==> config.mk <==
export PLATFORM = asap7
export DESIGN_NAME = led_stimulus_generator
export DESIGN_NICKNAME = d
export VERILOG_FILES = /design/src/rtl/led_stimulus_generator.sv
export SDC_FILE = /design/constraint.sdc
export NUM_CORES = 1
export LEC_CHECK = 0
export ABC_AREA = 1
export BUFFER_PORTS_ARGS = -buffer_cell BUFx3_ASAP7_75t_R
export CORE_UTILIZATION = 25
export CORNER = TC
export CTS_BUF_LIST = BUFx4_ASAP7_75t_R
export DETAILED_ROUTE_END_ITERATION = 10
export PLACE_DENSITY = 0.46
export SYNTH_ARGS = -nofsm -noshare
export SYNTH_HDL_FRONTEND = slang
export SYNTH_SLANG_ARGS = --single-unit
==> constraint.sdc <==
# times in ps, capacitances in fF
create_clock -name clk -period 280 [get_ports clk]
set_input_delay 56 -clock clk [delete_from_list [all_inputs] [get_ports clk]]
set_output_delay 56 -clock clk [all_outputs]
set_load 2 [all_outputs]
==> src/rtl/led_stimulus_generator.sv <==
// Timed stimulus source: after a start request, waits delayCycles, then holds
// signalOut high for pulseCycles, reporting its own edges as one-cycle strobes.
module led_stimulus_generator #(
   parameter int DELAY_W = 16,
   parameter int PULSE_W = 16
) (
   input  logic               clk,
   input  logic               reset,
   input  logic               start,
   input  logic               abort,
   input  logic [DELAY_W-1:0] delayCycles,
   input  logic [PULSE_W-1:0] pulseCycles,
   output logic               signalOut,
   output logic               risingEdge,
   output logic               fallingEdge,
   output logic               busy,
   output logic               done
);

   localparam int CNT_W = (DELAY_W > PULSE_W) ? DELAY_W : PULSE_W;

   typedef enum logic [1:0] {
      IDLE  = 2'd0,
      DELAY = 2'd1,
      HIGH  = 2'd2
   } state_t;

   state_t             state_q, state_d;
   logic [CNT_W-1:0]   cnt_q, cnt_d;
   logic [PULSE_W-1:0] pulse_q, pulse_d;
   logic               sig_q, sig_d;
   logic               rise_q, rise_d;
   logic               fall_q, fall_d;
   logic               busy_q, busy_d;
   logic               done_q, done_d;

   always_comb begin
      state_d = state_q;
      cnt_d   = cnt_q;
      pulse_d = pulse_q;
      sig_d   = sig_q;
      busy_d  = busy_q;
      rise_d  = 1'b0;
      fall_d  = 1'b0;
      done_d  = 1'b0;

      case (state_q)
         IDLE: begin
            // abort has priority over a simultaneous start
            if (start && !abort) begin
               cnt_d   = CNT_W'(delayCycles);
               pulse_d = (pulseCycles == '0) ? PULSE_W'(1) : pulseCycles;
               busy_d  = 1'b1;
               state_d = DELAY;
            end
         end
         DELAY: begin
            if (abort) begin
               busy_d  = 1'b0;
               state_d = IDLE;
            end else if (cnt_q != '0) begin
               cnt_d = cnt_q - CNT_W'(1);
            end else begin
               sig_d   = 1'b1;
               rise_d  = 1'b1;
               cnt_d   = CNT_W'(pulse_q - PULSE_W'(1));
               state_d = HIGH;
            end
         end
         HIGH: begin
            if (abort) begin
               sig_d   = 1'b0;
               fall_d  = 1'b1;
               busy_d  = 1'b0;
               state_d = IDLE;
            end else if (cnt_q != '0) begin
               cnt_d = cnt_q - CNT_W'(1);
            end else begin
               sig_d   = 1'b0;
               fall_d  = 1'b1;
               done_d  = 1'b1;
               busy_d  = 1'b0;
               state_d = IDLE;
            end
         end
         default: begin
            state_d = IDLE;
            sig_d   = 1'b0;
            busy_d  = 1'b0;
         end
      endcase
   end

   always_ff @(posedge clk) begin
      if (reset) begin
         state_q <= IDLE;
         cnt_q   <= '0;
         pulse_q <= '0;
         sig_q   <= 1'b0;
         rise_q  <= 1'b0;
         fall_q  <= 1'b0;
         busy_q  <= 1'b0;
         done_q  <= 1'b0;
      end else begin
         state_q <= state_d;
         cnt_q   <= cnt_d;
         pulse_q <= pulse_d;
         sig_q   <= sig_d;
         rise_q  <= rise_d;
         fall_q  <= fall_d;
         busy_q  <= busy_d;
         done_q  <= done_d;
      end
   end

   assign signalOut   = sig_q;
   assign risingEdge  = rise_q;
   assign fallingEdge = fall_q;
   assign busy        = busy_q;
   assign done        = done_q;

endmodule

# == Word-level counts from Yosys, hierarchy flattened ==
# Index checks and enable logic that the tools add are counted.
# W data, S select, Z words.
# totals
register_bits,39
output_inout_bits,5
input_bits,36
word_cells,60
# op_classes
addsub,2
muxes,24
eq_ne,10
reduce_logical,13
bitwise_logic,3
# op_table
operator,n
$mux W16,6
$pmux W16 S3,1
$sub A16 B1 Y16 const B,2
$logic_not A16 Y1,1
$reduce_bool A16 Y1,1
$ne A2 B2 Y1 const B,6
$mux W2,5
$mux W1,9
$ne A3 B3 Y1 const B,2
$pmux W1 S3,2
$pmux W2 S3,1
$reduce_and A3 Y1,2
$reduce_and A5 Y1,1
$reduce_and A4 Y1,1
$reduce_or A2 Y1,2
$not A1 Y1,3
$reduce_bool A3 Y1,1
$eq A2 B1 Y1 const B,1
$eq A2 B2 Y1 const B,1
$logic_not A2 Y1,1
$reduce_and A2 Y1,1
$logic_and A1 B1 Y1,1
$logic_not A1 Y1,1

# == Longest topological paths before layout ==
# Gate-level depths: netlist of run 1.
# logic_depth
depth_word,4
ltp_mapped,9
mapped_depth_nobuf,9

# == Worst setup path after synthesis of run 1 ==
# OpenSTA, ideal clock, no wires.
# synth_timing
kind,register to register
from,register cnt_q[4]
to,register cnt_q[3]
synth_period_minus_slack_ps,279.5
setup_time_ps,20.7
n_path_buf,1
required_ps,259.3
t_arrival_ps,258.9
path_stages_with_launch,9
path_slack_ps,0.5
path_cell_list,DFFHQNx1 -> NAND2x1 -> NOR2x1 -> NAND2x2 -> OAI21x1 -> AOI21x1 -> BUFx6f -> OAI21x1 -> AOI21x1
# synth_between
elab_chain_len,4
word_cells_on_any_way,6
classes_between,1 x eq/ne; 3 x mux; 2 x reduce/logical
# synth_lines
item,line,rtl
start: declaration,29,"logic [CNT_W-1:0] cnt_q, cnt_d;"
start signal: assignment,106,cnt_q <= cnt_d;
$reduce_bool A16 Y1 (*),"61, 76",
$mux W16,61,end else if (cnt_q != '0) begin
$mux W16,58,if (abort) begin
$pmux W16 S3,47,case (state_q)
# Every way passes the cells marked *; elsewhere a longest branch is shown, timed or not. The select of a mux whose other input is x is not followed.
# A chain may end at the register's enable or synchronous reset.

# == Worst setup path after layout of run 1 ==
# layout_timing
from,register cnt_q[9]
to,register cnt_q[0]
# The elaborated chain is that of the path after synthesis.

==> qor.yml, run 1 <==
floorplanning:
  fp.dieW_microns: 15.4
  fp.dieArea_sq_um: 237
  dieHeight_microns: 15.4
  fp-row-count: 49
  core_region_area_sq_um: 176
  top_level_i_o_count: 41
  floorplan.initialDensity_pct: 25.5
logic_synthesis:
  synthDistinctLibCells: 29
  synth_compound_gate_area_share_pct: 26.8
  post_synth_inst_count: 380
  synth_largest_area_cell: "DFFHQNx1_ASAP7_75t_R"
  synth_fp_nets: 416
  synth-xor-area-share_pct: 5.71
  synth.cell_area_sq_um: 44.9
  synth_comb_area_leader: "simple AND/OR/NAND/NOR gates"
  ys_warn_count: 1
  synth.top_cell.area_share_pct: 25.3
  synth_fa_ha_area_share_pct: 0
  synth_simple_gate_area_share_pct: 33.3
  yosys_register_bits: 39
  seq_area_frac_synth_pct: 25.3
  yosys-top-cells-area: "DFFHQNx1_ASAP7_75t_R, NAND2x1_ASAP7_75t_R, OAI21x1_ASAP7_75t_R, AOI21x1_ASAP7_75t_R, NOR2x1_ASAP7_75t_R"
  synth.avg_cell_area_sq_um: 0.118
setup_path:
  cp_arrival_ps: 315
  setup.reg_to_reg.worst_slack_ps: 11
  critPathCaptureType: "flop"
  worst_r2r_endpoint: "cnt_q[0]"
  timing.critical_path.from: "cnt_q[9]"
  worst-setup-path-type: "flop to flop"
  path_max_fanout: 4
  cp.required_ps: 326
  ff2ff_path_depth: 9
  worstSetupStartpointType: "flop"
  endpoint: "cnt_q[0]"
  critical_path.reg2reg.startpoint: "cnt_q[9]"
clocking:
  cts_inserted_buffers: 5
  cts_max_level: 2
  clock_latency_reported_for_the_late_side_of_the_worst_skew_pair_ps: 57
  worst_setup_hold_path_clk_slew_ps: 24
  postCtsHoldBufs: 0
  tritoncts_clock_tree: "done"
  cts_root_buffer: "BUFx4_ASAP7_75t_R"
  cts.path.max_buffers: 2
  tritoncts_num_sinks: 39
route:
  viasPerCell: 5.74
  drt_first_iter_violations: 21
  ant_nets: 0
  firstDrtPassIters: 2
  route.detailed.wl_per_inst_microns: 1.73
  remaining_drc_errors: 0
  num_vias: 3157
  totalWireLength_microns: 950
sta:
  clock_skew_ps: 3.80
  fmax_ghz: 3.72
  fin_tns_setup_ps: 0
  report.final.slew_viol_count: 0
  transition_time_of_the_tightest_slew_check_pin_ps: 100
  final_period_minus_worst_setup_slack_ps: 269
  rsz0062_at_grt: "false"
  period_share_pct: 96.1
  worst_case_headroom_to_the_max_slew_limit_pct: 68.7
  hold_violations: 0
  setup_viol: 0
cells_and_area:
  drive_above_1_share_pct: 31.9
  finalCoreUtilization_pct: 30.9
  area_delta_synth_final_pct: 21.4
  layout.cells.most_common: "BUFx3_ASAP7_75t_R"
  number_of_antenna_diodes: 0
  layout_common_cells: "BUFx3_ASAP7_75t_R, NAND2x1_ASAP7_75t_R, INVx1_ASAP7_75t_R"
  final_nets: 487
worst_hold_path:
  holdCritPathClass: "primary input to flop"
  hold_path_depth: 2
global_route:
  grt_util_all_layers_pct: 5.00
  grt_first_pass_wirelength_microns: 1540
  grt_max_degree: 35
  grt_overflow: 0
  first_global_vias: 3147
power_and_ir_drop:
  leakagePower_nw: 44.9
  worst_ir_drop_vdd_v: 0.00221
  power.density_cell_area_nw_per_um2: 9790
flow_run:
  maxCapViolations: 0
placed_design:
  gp_congestion: 0.518
  numPortBuffers: 40
  dp.final_hpwl_microns: 792
run_status:
  status: "finished clean"
==> layout make-up <==
class                      count  area [sq um]
clock buffer                   7         0.714
clock inverter                 1        0.0583
fill                         877           122
inverter                      57          2.55
multi-input combinational    270          29.7
sequential                    39          11.4
tap                           98          2.86
timing repair buffer          78          7.23
==> power by group <==
part           switching [mW]  internal [mW]
registers              0.0146          0.181
clock network          0.0546         0.0458
logic                   0.134          0.103
==> cells in the mapped netlist <==
cell	number
INVx1_ASAP7_75t_R	54
XOR2x2_ASAP7_75t_R	15
AND2x2_ASAP7_75t_R	9
OA21x2_ASAP7_75t_R	1
AND2x4_ASAP7_75t_R	1
OR3x1_ASAP7_75t_R	6
OAI21x1_ASAP7_75t_R	35
NOR2x1_ASAP7_75t_R	39
DFFHQNx1_ASAP7_75t_R	39
INVx3_ASAP7_75t_R	1
INVx2_ASAP7_75t_R	2
NAND3x1_ASAP7_75t_R	10
BUFx10_ASAP7_75t_R	1
AND4x1_ASAP7_75t_R	3
XNOR2x2_ASAP7_75t_R	1
BUFx2_ASAP7_75t_R	9
AOI22x1_ASAP7_75t_R	2
OA211x2_ASAP7_75t_R	15
AND3x1_ASAP7_75t_R	4
OR4x1_ASAP7_75t_R	4
BUFx4_ASAP7_75t_R	1
NOR3x1_ASAP7_75t_R	4
NOR2x2_ASAP7_75t_R	2
NAND2x2_ASAP7_75t_R	8
AO21x1_ASAP7_75t_R	8
OAI22x1_ASAP7_75t_R	8
NAND2x1_ASAP7_75t_R	61
AOI21x1_ASAP7_75t_R	34
BUFx6f_ASAP7_75t_R	3
==> metal layers <==
metal	wire length, microns	up-vias	track usage (%)
M6	0	0	0
M4	41	25	1.39
M3	479	88	10.4
M2	401	1668	11.0
M1	-	1376	-
M5	27	0	1.37
M7	0	-	0
==> how the worst min path moves through the flow <==
stage | start | end
after floorplan | pulseCycles[0] | pulse_q[0]
after global placement | signalOut | signalOut
after detailed placement | signalOut | signalOut
after CTS | reset | state_q[0]
after global routing | reset | state_q[0]
final | reset | state_q[0]
==> stage by stage <==
stage / instance area [sq um] / power, mW / hold slack, ps / std cells / setup WS, ps
floorplan: 44.9 / 0.389 / 64.2 / 380 / 0.480
global placement: 52.6 / 0.436 / 63.3 / 532 / 1.45
detailed placement: 52.6 / 0.437 / 65.3 / 532 / 2.00
CTS: 53.3 / 0.535 / 14.5 / 540 / 2.18
global route: 54.5 / 0.557 / 12.2 / 550 / 0.518
finish: 54.5 / 0.534 / 13.1 / 550 / 10.9
==> critical path, stage by stage, from the launching register on <==
cell	delay, ps
DFFHQNx1_ASAP7_75t_R	66
NAND2x2_ASAP7_75t_R	26
NOR2x1_ASAP7_75t_R	26
NAND2x2_ASAP7_75t_R	25
OAI21x1_ASAP7_75t_R	20
NAND2x2_ASAP7_75t_R	26
BUFx6f_ASAP7_75t_R	23
AND2x2_ASAP7_75t_R	20
NOR2x1_ASAP7_75t_R	12
AOI21x1_ASAP7_75t_R	13
==> cells by family after synthesis <==
| group | after synthesis |
|---|---|
| and+or+nand+nor | 151 |
| AOI/OAI and AO/OA | 103 |
| buffers and inverters | 71 |
| DFF | 39 |
| xor gates and xnor gates | 16 |
==> registers in the layout, indices dropped and copies added (netlist names) <==
| name | flops |
|---|---|
| busy | 1 |
| cnt_q | 16 |
| done | 1 |
| fallingEdge | 1 |
| pulse_q | 16 |
| risingEdge | 1 |
| signalOut | 1 |
| state_q | 2 |
==> repair_timing <==
action | CTS | global route
setup endpoints to repair | 0 | 9
resized for setup | 0 | 3
setup buffers | 0 | 10
(Power assumes the default switching activity.)
==> run 2, diff against run 1 <==
- ABC_AREA: 1 -> 0
- PLACE_DENSITY: 0.46 -> 0.47
- REMOVE_ABC_BUFFERS: unset -> 1
==> run 2 against run 1 <==
  * The run now ends with negative setup slack unresolved
  * Synthesized cell count decreased by 29%
  * Total power decreased by 12%
  * Worst setup slack got worse by 33 ps
  * Highest routed layer unchanged
==> qor.yml, run 2 <==
cells_and_area:
  layout.cells.most_common: "BUFx3_ASAP7_75t_R"
  area_delta_synth_final_pct: 32.2
  largestRegisters: "cnt_q: 16 flops, pulse_q: 16 flops, state_q: 2 flops"
  number_of_antenna_diodes: 0  # unchanged
  final_nets: 398  # -18%
  layout.cells.non_filler: 449  # -18%
  drive_above_1_share_pct: 52.9  # +21 points
  layout_common_cells: "BUFx3_ASAP7_75t_R, DFFHQNx1_ASAP7_75t_R, NAND2x1_ASAP7_75t_R"
logic_synthesis:
  seq_area_frac_synth_pct: 32.2  # +6.9 points
  synth-main-ff-cell: "DFFHQNx1_ASAP7_75t_R"
  synth.cell_area_sq_um: 35.3  # -21%
  synth.top_cell.area_share_pct: 32.2  # +6.9 points
  yosys_register_bits: 39  # unchanged
  synth_top_cells_by_count: "DFFHQNx1_ASAP7_75t_R, NAND2x1_ASAP7_75t_R, OA211x2_ASAP7_75t_R"
  ys_warn_count: 1  # unchanged
  synthDistinctLibCells: 33  # +14%
  ys_async_sr_fraction_pct: 0  # unchanged
  yosysMostFrequentCell: "DFFHQNx1_ASAP7_75t_R"
  synth_largest_area_cell: "DFFHQNx1_ASAP7_75t_R"
  post_synth_inst_count: 271  # -29%
  synth.avg_cell_area_sq_um: 0.130  # +10%
  yosys-top-cells-area: "DFFHQNx1_ASAP7_75t_R, OA211x2_ASAP7_75t_R, XNOR2x2_ASAP7_75t_R, NAND2x1_ASAP7_75t_R, AO32x1_ASAP7_75t_R"
sta:
  clock_skew_ps: 5.09  # +1.29 ps
  fmax_ghz: 3.31  # -11%
  worst_case_headroom_to_the_max_slew_limit_pct: 79.6  # +11 points
  hold_violations: 0  # unchanged
  fin_tns_setup_ps: -220  # -220 ps
  setup_viol: 16  # +16
  postLayoutSetupSlackWorst_ps: -22.1  # -33.0 ps
  rsz0062_at_grt: "true"
  final_period_minus_worst_setup_slack_ps: 302  # +33.0 ps
  transition_time_of_the_tightest_slew_check_pin_ps: 65.1  # -35.1 ps
  period_share_pct: 108  # +12 points
  report.final.slew_viol_count: 0  # unchanged
clocking:
  worst_setup_hold_path_clk_slew_ps: 27  # +3 ps
  clock_latency_reported_for_the_late_side_of_the_worst_skew_pair_ps: 59  # +2 ps
  cts_root_buffer: "BUFx4_ASAP7_75t_R"
  cts_inserted_buffers: 5  # unchanged
  postCtsHoldBufs: 0  # unchanged
  tritoncts_num_sinks: 39  # unchanged
  tritoncts_clock_tree: "done"
  cts_max_level: 2  # unchanged
  cts.path.max_buffers: 2  # unchanged
setup_path:
  crit_chain: "AND5x2, AND4x2, XNOR2x2, OA211x2, AO221x1, OA211x2"
  critPathCaptureType: "flop"
  worst-setup-path-type: "flop to flop"
  slowest_delay_ps: 67  # about the same
  worstSetupStartpointType: "flop"
  critical_path.top_delay_family: "compound AO/OA/AOI/OAI gates"
  path_max_fanout: 4  # unchanged
  cp_arrival_ps: 355  # +40 ps
  cp.required_ps: 333  # +7 ps
  timing.critical_path.from: "cnt_q[2]"
  most_frequent_cell_on_critical_path: "OA211x2_ASAP7_75t_R"
  critical_path.reg2reg.startpoint: "cnt_q[2]"
  crit_slowest_cell: "DFFHQNx1_ASAP7_75t_R"
  cp_num_buf_inv: 0  # -1
  setup.reg_to_reg.worst_slack_ps: -22  # -33 ps
placed_design:
  numPortBuffers: 40  # unchanged
  dp.final_hpwl_microns: 670  # -15%
  placed_cells_incl_taps: 427  # -20%
  gp_congestion: 0.530  # +2.2%
worst_hold_path:
  holdCritPathClass: "primary input to flop"
  worst_hold_startpoint: "reset"
global_route:
  grt_overflow: 0  # unchanged
  grt_util_all_layers_pct: 5.80  # +0.80 points
  first_global_vias: 2862  # -9.1%
  grt_first_pass_wirelength_microns: 1400  # -9.3%
  grt_max_degree: 35  # unchanged
power_and_ir_drop:
  power.clock.fraction_pct: 21.2  # +2.4 points
  leakagePower_nw: 43.1  # -4.0%
  sequentialPowerShare_pct: 39.7  # +3.0 points
  cell_internal_pwr_mw: 0.323  # -2.2%
  share_comb_of_total_power_pct: 39.1  # -5.3 points
  power.share.switching_pct: 30.9  # -7.1 points
  worst_ir_drop_vdd_v: 0.00290  # +32%
  p_sw_mw: 0.145  # -29%
  power.density_cell_area_nw_per_um2: 10000  # +2.5%
flow_run:
  maxCapViolations: 0  # unchanged
run_status:
  status: "finished with violations"
  failed_checks: "negative setup slack"
floorplanning:
  fp.dieArea_sq_um: 193  # -19%
  top_level_i_o_count: 41  # unchanged
  fp-row-count: 43  # -12%
  core_region_area_sq_um: 137  # -22%
  floorplan.initialDensity_pct: 25.7  # +0.24 points
  fp.dieW_microns: 13.9  # -9.9%
  dieHeight_microns: 13.9  # -9.9%
route:
  route.detailed.wl_per_inst_microns: 2.03  # +18%
  remaining_drc_errors: 0  # unchanged
  totalWireLength_microns: 912  # -4.0%
  drt_first_iter_violations: 70  # +230%
  ant_nets: 0  # unchanged
  firstDrtPassIters: 4  # +2
  viasPerCell: 6.51  # +13%
  num_vias: 2923  # -7.4%
==> run 2: changes by cell type after synthesis, moves of 10 or more <==
cell,change
INVx1_ASAP7_75t_R,-32
NAND2x1_ASAP7_75t_R,-28
AOI21x1_ASAP7_75t_R,-28
OAI21x1_ASAP7_75t_R,-35
XNOR2x2_ASAP7_75t_R,+18
XOR2x2_ASAP7_75t_R,-13
NOR2x1_ASAP7_75t_R,-35
AO32x1_ASAP7_75t_R,+15
NAND3x1_ASAP7_75t_R,-10
OA211x2_ASAP7_75t_R,+15
==> run 2: power by group through the flow <==
stage | sequential, mW | clock, mW | combinational (mW)
after floorplan | 0.199 | 0 | 0.112
after global placement | 0.193 | 0 | 0.170
after detailed placement | 0.193 | 0 | 0.170
after CTS | 0.186 | 0.102 | 0.183
after global routing | 0.186 | 0.107 | 0.191
final | 0.186 | 0.0994 | 0.183
==> run 2: cells by family (layout without fill, tap and decap cells) <==
family | count (synthesis) | in the layout | synth area share [%]
buffers and inverters | 39 | 130 | 6.69
DFF | 39 | 39 | 32.2
xor gates and xnor gates | 21 | 21 | 9.55
AOI/OAI and AO/OA | 79 | 80 | 25.6
and+or+nand+nor | 93 | 93 | 26.0
==> run 2: metal layers <==
layer  wire length, microns  track usage (%)
M7                        0                0
M5                       37             2.20
M4                       51             1.62
M2                      355             11.9
M3                      467             12.4
M6                        0                0
==> run 2: stage by stage <==
stage / utilization [%] / instance area, sq um / total power, mW / hold slack [ps] / worst slack (ps)
after floorplan: - / 33.9 / 0.311 / 50.7 / -90.1
after detailed placement: 32.3 / 44.3 / 0.363 / 70.4 / -23.0
after global routing: 34.0 / 46.6 / 0.484 / 15.6 / -25.7
after CTS: 33.9 / 46.6 / 0.470 / 14.7 / -18.7
after global placement: 32.3 / 44.3 / 0.364 / 70.3 / -23.8
final: 34.0 / 46.6 / 0.468 / 16.2 / -22.1
==> run 2: final timing paths <==
check                    end  cells after the start
setup / recovery   cnt_q[13]                      6
hold / removal    state_q[0]                      2
setup reg to reg   cnt_q[13]                      6
hold reg to reg         busy                      2
==> run 2: cell type report <==
class / instances / area, sq um
sequential: 39 / 11.4
tap: 86 / 2.51
multi-input combinational: 194 / 21.8
inverter: 22 / 0.962
clock inverter: 3 / 0.233
clock buffer: 5 / 0.510
timing repair buffer: 100 / 9.21
fill: 684 / 90.7
==> run 2: timing repair <==
action,CTS,global route
pin swaps,13,2
resized for setup,9,1
endpoints found under the setup margin,18,16
setup buffers,12,0
cloned,3,0
==> run 3, diff against run 2 <==
- PLACE_DENSITY: 0.47 -> 0.45
- clock period: 280 -> 370 ps (I/O delays scaled with it)
==> run 3 against run 2 <==
  * The run now ends clean
  * Global-route usage is 0.53 points lower
  * Via count is 7.8% lower
  * Routed wire length is 9.2% lower
  * Die area stayed put
  * Worst setup slack better by 50 ps
  * Non-clock buffer count is 53 lower
  * First-iteration DRC count is 4.3% lower
  * Register-to-register slack better by 50 ps
  * Final area is 12% lower
==> qor.yml, run 3 (synthesis gave the netlist of run 2 again) <==
route:
  num_vias: 2694  # -7.8%
  route.detailed.wl_per_inst_microns: 2.10  # +3.5%
  firstDrtPassIters: 3  # -1
  totalWireLength_microns: 828  # -9.2%
  viasPerCell: 6.84  # +5.0%
  drt_first_iter_violations: 67  # -4.3%
  ant_nets: 0  # unchanged
  remaining_drc_errors: 0  # unchanged
setup_path:
  worstSetupStartpointType: "flop"
  path_max_fanout: 13  # +9
  cp_arrival_ps: 389  # +34 ps
  crit_chain: "AND4x1, AND4x1, AND4x1, AO32x1, AO21x1, AO32x1"
  worst-setup-path-type: "flop to flop"
  critPathCaptureType: "flop"
  cp.required_ps: 417  # +84 ps
  slowest_delay_ps: 78  # +11 ps
  crit_slowest_cell: "AND4x1_ASAP7_75t_R"
  most_frequent_cell_on_critical_path: "AND4x1_ASAP7_75t_R"
power_and_ir_drop:
  cell_internal_pwr_mw: 0.223  # -31%
  worst_ir_drop_vdd_v: 0.00194  # -33%
  share_comb_of_total_power_pct: 33.5  # -5.6 points
  p_sw_mw: 0.0979  # -32%
  power.density_cell_area_nw_per_um2: 7790  # -22%
  sequentialPowerShare_pct: 45.3  # +5.6 points
  leakagePower_nw: 33.7  # -22%
  total_power_mw: 0.321  # -31%
  power.clock.fraction_pct: 21.2  # about the same
  power.share.switching_pct: 30.5  # -0.40 points
clocking:
  postCtsHoldBufs: 0  # unchanged
  cts_root_buffer: "BUFx4_ASAP7_75t_R"
  post_cts_resize_count: 0  # -9
  cts_post_setup_buffers_inserted: 0  # -12
  clock_latency_reported_for_the_late_side_of_the_worst_skew_pair_ps: 57  # -3 ps
  cts_max_level: 2  # unchanged
  tritoncts_clock_tree: "done"
  cts_inserted_buffers: 5  # unchanged
  cts.path.max_buffers: 2  # unchanged
  worst_setup_hold_path_clk_slew_ps: 24  # -2 ps
  tritoncts_num_sinks: 39  # unchanged
placed_design:
  numPortBuffers: 40  # unchanged
  dp.final_hpwl_microns: 609  # -9.2%
  placed_cells_incl_taps: 387  # -9.4%
  detailedPlace.worstSlack_ps: 28.6  # +51.6 ps
  place_area_sq_um: 40.6  # -8.4%
  gp_congestion: 0.525  # -0.81%
sta:
  setup_viol: 0  # -16
  hold_ws_ps: 35.9  # +19.7 ps
  postLayoutSetupSlackWorst_ps: 28.1  # +50.1 ps
  worst_case_headroom_to_the_max_slew_limit_pct: 39.3  # -40 points
  fmax_ghz: 2.92  # -12%
  transition_time_of_the_tightest_slew_check_pin_ps: 194  # +129 ps
  rsz0062_at_grt: "false"
  period_share_pct: 92.4  # -15 points
  report.final.slew_viol_count: 0  # unchanged
  clock_skew_ps: 3.90  # -1.19 ps
  final_period_minus_worst_setup_slack_ps: 342  # +39.9 ps
  hold_violations: 0  # unchanged
cells_and_area:
  number_of_antenna_diodes: 0  # unchanged
  layout.cells.non_filler: 394  # -12%
  largestRegisters: "cnt_q: 16 flops, pulse_q: 16 flops, state_q: 2 flops"
  drive_above_1_share_pct: 43.8  # -9.1 points
  finalInstanceArea_sq_um: 41.2  # -12%
  area_delta_synth_final_pct: 16.7
  final_nets: 344  # -14%
  layout.cells.most_common: "BUFx3_ASAP7_75t_R"
  layout_common_cells: "BUFx3_ASAP7_75t_R, DFFHQNx1_ASAP7_75t_R, NAND2x1_ASAP7_75t_R"
global_route:
  grt.m4_usage_pct: 1.52  # -0.10 points
  grt_util_all_layers_pct: 5.27  # -0.53 points
  grt_max_degree: 35  # unchanged
  gr-usage-m2_pct: 12.4  # +0.56 points
  first_global_vias: 2510  # -12%
  m3_usage_pct: 10.1  # -2.3 points
  grt_first_pass_wirelength_microns: 1280  # -8.5%
  grt_overflow: 0  # unchanged
  globalRoute.busiestLayer: "M2"
worst_hold_path:
  holdCritPathClass: "primary input to flop"
floorplanning:
  floorplan.initialDensity_pct: 25.7  # unchanged
  fp-row-count: 43  # unchanged
  core_region_area_sq_um: 137  # unchanged
  fp.dieArea_sq_um: 193  # unchanged
  dieHeight_microns: 13.9  # unchanged
  fp.dieW_microns: 13.9  # unchanged
  top_level_i_o_count: 41  # unchanged
flow_run:
  maxCapViolations: 0  # unchanged
run_status:
  status: "finished clean"
[run 3: final cells by class]
class	instances	area, sq um
fill	663	96.1
multi-input combinational	193	21.5
sequential	39	11.4
timing repair buffer	47	4.17
tap	86	2.51
inverter	22	0.962
clock buffer	5	0.510
clock inverter	2	0.117
[run 3: power groups by stage]
| stage | Combinational (mW) | Sequential (mW) | Clock (mW) |
|---|---|---|---|
| finish | 0.108 | 0.146 | 0.0679 |
| global route | 0.113 | 0.146 | 0.0730 |
| CTS | 0.108 | 0.146 | 0.0692 |
| detailed placement | 0.107 | 0.151 | 0 |
| global placement | 0.107 | 0.151 | 0 |
| floorplan | 0.0847 | 0.151 | 0 |
[run 3: worst max-delay path, delay by kind of cell, from the launching register on]
kind | cells | cell delay [ps]
AND/OR/NAND/NOR | 3 | 163
AO/OA/AOI/OAI | 3 | 90
flip-flops | 1 | 76
[run 3: layer usage]
metal	wire length, microns	up-vias	share of wire, %
M7	0	-	0
M6	0	0	0
M4	47	32	5.7
M3	391	118	47
M2	361	1476	44
M5	27	0	3.3
M1	-	1068	-
[run 3: path summary, 6_finish.rpt]
| path | to | slack (ps) | from | cells after the start |
|---|---|---|---|---|
| worst max-delay path | cnt_q[8] | 28 | cnt_q[6] | 6 |
| worst min-delay path | state_q[0] | 36 | reset | 2 |
| worst max register to register | cnt_q[8] | 28 | cnt_q[6] | 6 |
| worst min register to register | busy | 70 | busy | 2 |
[run 3: stage by stage]
| step | setup TNS (ps) | utilization (%) |
|---|---|---|
| final | 0 | 30.0 |
| after global routing | 0 | 30.0 |
| after CTS | 0 | 30.0 |
| after detailed placement | 0 | 29.5 |
| after global placement | 0 | 29.5 |
| after floorplan | -0.391 | - |
